--- config.mk ---
export PLATFORM = asap7
export DESIGN_NAME = regfile
export DESIGN_NICKNAME = d
export VERILOG_FILES = /design/src/rtl/regfile_pkg.sv /design/src/rtl/regfile_bit_counter.sv /design/src/rtl/regfile.sv
export SDC_FILE = /design/constraint.sdc
export NUM_CORES = 1
export LEC_CHECK = 0
export BUFFER_PORTS_ARGS = -buffer_cell BUFx4_ASAP7_75t_R
export CAP_MARGIN = 25
export CORE_MARGIN = 1.5
export CORE_UTILIZATION = 52
export CORNER = BC
export DETAILED_ROUTE_END_ITERATION = 16
export PLACE_DENSITY_LB_ADDON = 0.25
export SLEW_MARGIN = 20
export SYNTH_ARGS = -nofsm -noshare
export SYNTH_HDL_FRONTEND = slang
export SYNTH_SLANG_ARGS = --single-unit
--- constraint.sdc ---
# times in ps, capacitances in fF
create_clock -name clk -period 190 [get_ports clk]
set_input_delay 19 -clock clk [delete_from_list [all_inputs] [get_ports clk]]
set_output_delay 19 -clock clk [all_outputs]
set_load 1 [all_outputs]
--- src/rtl/regfile_pkg.sv ---
// Shared constants for the serializing register file: default width,
// counter width derivation and the en encoding.
package regfile_pkg;

  localparam int DATA_WIDTH_DEF = 192;
  localparam int CNT_W_DEF      = $clog2(DATA_WIDTH_DEF + 1);

  localparam logic EN_LOAD  = 1'b0;
  localparam logic EN_SHIFT = 1'b1;

  // Width needed to hold the values 0..w inclusive.
  function automatic int cnt_width(input int w);
    return $clog2(w + 1);
  endfunction

endpackage

--- src/rtl/regfile_bit_counter.sv ---
// Remaining-bit counter: loads the full word length, counts down to zero
// and holds there.
module regfile_bit_counter
  import regfile_pkg::*;
#(
  parameter int DATA_WIDTH = DATA_WIDTH_DEF,
  parameter int CNT_W      = cnt_width(DATA_WIDTH)
) (
  input  logic             clk,
  input  logic             rst_n,
  input  logic             load,
  input  logic             dec,
  output logic [CNT_W-1:0] cnt
);

  logic [CNT_W-1:0] cnt_q;
  logic [CNT_W-1:0] cnt_d;

  always_comb begin
    cnt_d = cnt_q;
    if (load) begin
      cnt_d = CNT_W'(DATA_WIDTH);
    end else if (dec && (cnt_q != '0)) begin
      cnt_d = cnt_q - CNT_W'(1);
    end
  end

  always_ff @(posedge clk or negedge rst_n) begin
    if (!rst_n) begin
      cnt_q <= '0;
    end else begin
      cnt_q <= cnt_d;
    end
  end

  assign cnt = cnt_q;

endmodule

--- src/rtl/regfile.sv ---
// Parallel-load, MSB-first serializer. shift_out comes straight from the
// MSB flop; bits_left counts the bits still to be presented.
module regfile
  import regfile_pkg::*;
#(
  parameter int DATA_WIDTH = DATA_WIDTH_DEF,
  parameter int CNT_W      = cnt_width(DATA_WIDTH)
) (
  input  logic                  clk,
  input  logic                  rst_n,
  input  logic                  en,
  input  logic [DATA_WIDTH-1:0] data_in,
  output logic                  shift_out,
  output logic [CNT_W-1:0]      bits_left,
  output logic                  shift_valid,
  output logic                  shift_done
);

  logic [DATA_WIDTH-1:0] sr_q;
  logic [DATA_WIDTH-1:0] sr_d;
  logic                  load;
  logic                  shifting;

  assign load     = (en == EN_LOAD);
  assign shifting = (en == EN_SHIFT) && (bits_left != '0);

  always_comb begin
    sr_d = sr_q;
    if (load) begin
      sr_d = data_in;
    end else if (shifting) begin
      sr_d = {sr_q[DATA_WIDTH-2:0], 1'b0};
    end
  end

  always_ff @(posedge clk or negedge rst_n) begin
    if (!rst_n) begin
      sr_q <= '0;
    end else begin
      sr_q <= sr_d;
    end
  end

  regfile_bit_counter #(
    .DATA_WIDTH (DATA_WIDTH),
    .CNT_W      (CNT_W)
  ) u_bit_counter (
    .clk   (clk),
    .rst_n (rst_n),
    .load  (load),
    .dec   (shifting),
    .cnt   (bits_left)
  );

  assign shift_out   = sr_q[DATA_WIDTH-1];
  assign shift_valid = (bits_left != '0);
  assign shift_done  = (bits_left == '0);

endmodule

==> run summary <==
power density cells = 17000 nW/um^2
Worst Hold Class = input pin to register
global-route wire length before repair = 6270 um
switching power of the nets = 1.30 mW
crit path max fanout = 6
fin. max-slew vios = 0
Slew HR = 0.554
drt first pass iters = 6
Max Root-Sink Buffers = 2
Hold Fails Final Rpt = 0
area grow syn2layout = 59.1%
CTS HTree Levels = 4
number of antenna diodes = 0
r2r startpoint = u_bit_counter.cnt[2]
Crit. End Element = register
Int Pwr = 2.96 mW
DR iter-0 viols = 711
M2 WL = 1400 um
wire per inst = 2.53 um
area leader, netlist = DFFASRHQNx1
post-synthesis cell count = 929
commonest non-fill, non-tap cell in the layout = BUFx2
switching share of power = 0.304
initial core utilization = 0.525
Final WS setup = -25.9 ps
failing checks = negative setup slack
Detailed Route WL = 5260 um
M4 Wirelength = 866 um
Post-Layout Inst Area = 251 um^2
Crit Path Class = register to register
vias in the first global route = 12400
worst setup path end = sr_q[72]
worst reg-to-reg setup slack = -26 ps
FP Rows = 64
Worst-path clk slew = 14 ps
Post-DP HPWL = 2430 um
Yosys Warn Count = 1
clock insertion delay at the later pin of the skew report = 66 ps
R2R cell count = 9
# setup viols final = 192
Worst Tran Pin Value = 143 ps
via/cell ratio = 7.52
GP Congestion = 0.551
vias = 15600
CP required = 248 ps
post-synth top area share = 0.480
capturing point of the worst reg2reg path = sr_q[72]
skew final = 5.32 ps
Synth Area per Inst = 0.170 um^2
share of cells above drive strength 1 = 0.493
die width = 20.4 um
M3 routed WL = 2750 um
gr ovfl total = 0
Period Utilization, post-route = 1.14
I/O Pins = 206
RSZ-0062 raised after global routing = true
Final nets = 2134
Flop pwr share = 0.353
Leak = 122 nW
max_cap viols = 0
FF+latch count, synth = 200
fmax = 4.63 GHz
Tot Pwr = 4.26 mW
CTS root buffer = BUFx4
maximum vdd drop = 7.45 mV
Clock Power Share = 0.314
drt drc = 0
Final Util = 0.836
CTS tree = done
Cell variety after synth = 28
Routed Antenna Nets = 0
main area contributors after synthesis = DFFASRHQNx1, AO221x1, AOI211x1
pin count of the biggest net entering global routing = 111
Total GRT Usage = 0.116
combinational share of power = 0.333
placed inst area = 188 um^2
CTS buffer count = 17
Mapped Area = 158 um^2
Seq/Total Area, Yosys = 0.480
Core Footprint = 300 um^2
die area = 417 um^2
Worst Setup Start Kind = register
Sinks on Clock Net = 200
Die Y = 20.4 um
Port Buffers = 205
hold_ws = 2.84 ps
critical path data arrival time = 274 ps
Critical path origin = u_bit_counter.cnt[2]
Final Critical Period = 216 ps
commonest cells after routing, fill and taps aside = BUFx2, BUFx4, DFFASRHQNx1, TIEHIx1, AO221x1
status = complete, but fails checks
state kept, by name (all words and copies together) (netlist names):
signal / flops
sr_q: 192
u_bit_counter.cnt: 8
power by group through the flow:
stage          registers [mW]  logic [mW]  clock network [mW]
2_1_floorplan            1.52       0.564                   0
3_3_place_gp             1.52       0.770                   0
3_5_place_dp             1.52       0.774                   0
4_1_cts                  1.50       0.957                1.33
5_1_grt                  1.51        1.45                1.37
6_report                 1.50        1.42                1.34
cell type report:
cell class,instances,area (um^2)
repair buffers,909,87.0
multi-input cells,504,65.6
clock buffers,24,4.77
repair inverters,1,0.0583
tie cells,200,8.75
well taps,128,3.73
flip-flops and latches,200,75.8
clock inverters,7,0.642
fillers,1003,49.4
inverters,106,4.75
stage by stage:
step | cells | setup WS, ps | TNS [ps]
CTS | 1748 | -22.3 | -657
detailed placement | 1406 | 3.97 | 0
global route | 2079 | -29.2 | -3230
global placement | 1406 | 6.28 | 0
floorplan | 1128 | 0.211 | 0
finish | 2079 | -25.9 | -2502
what timing repair did:
item                                    4_1_cts  5_1_grt
setup buffers                                10       17
cloned                                        8       30
endpoints found under the setup margin       47      196
hold buffers                                293      285
hold endpoints to repair                    228      192
resized for setup                            37      106
pin swaps                                    33       70
per-layer routing:
metal	global-route usage	up-vias
M6	0	2
M2	0.274	8137
M4	0.0315	224
M7	0	-
M5	0.0346	2
M3	0.230	1888
M1	-	5375
how the worst min path moves through the flow:
stage	slack, ps	start	endpoint	cells after the start
6_report	3	data_in[99]	sr_q[99]	4
5_1_grt	0.9	data_in[99]	sr_q[99]	4
4_1_cts	-26	data_in[113]	sr_q[113]	2
3_5_place_dp	39	rst_n	sr_q[61]	1
3_3_place_gp	38	rst_n	sr_q[58]	1
2_1_floorplan	2	rst_n	sr_q[0]	0
critical path, stage by stage, from the launching register on:
cell         delay (ps)
DFFASRHQNx1          44
AND4x2               32
BUFx3                15
BUFx6f               13
BUFx12f              15
BUFx12f              14
BUFx6f               15
BUFx12f              12
AOI211x1             12
AO221x1              28
cell families (layout without fill, tap and decap cells):
| family | Yosys count | after routing | synth area share |
|---|---|---|---|
| AOI/OAI and AO/OA | 301 | 301 | 0.293 |
| other | 1 | 200 | 0.000277 |
| buffers and inverters | 224 | 1047 | 0.104 |
| and+or+nand+nor | 203 | 203 | 0.123 |
| DFF | 200 | 200 | 0.480 |
synth_stat cells (all sizes together):
library cell / number
AND3: 1
INV: 106
AND2: 1
AOI21: 6
NAND3: 1
AND4: 99
AOI211: 95
OAI21: 1
TIEHI: 1
OA211: 1
BUF: 118
NOR2: 97
NAND2: 2
AO32: 1
AO221: 191
OR3: 2
OA21: 1
DFFASRHQN: 200
AO21: 5
(Power assumes the default switching activity.)
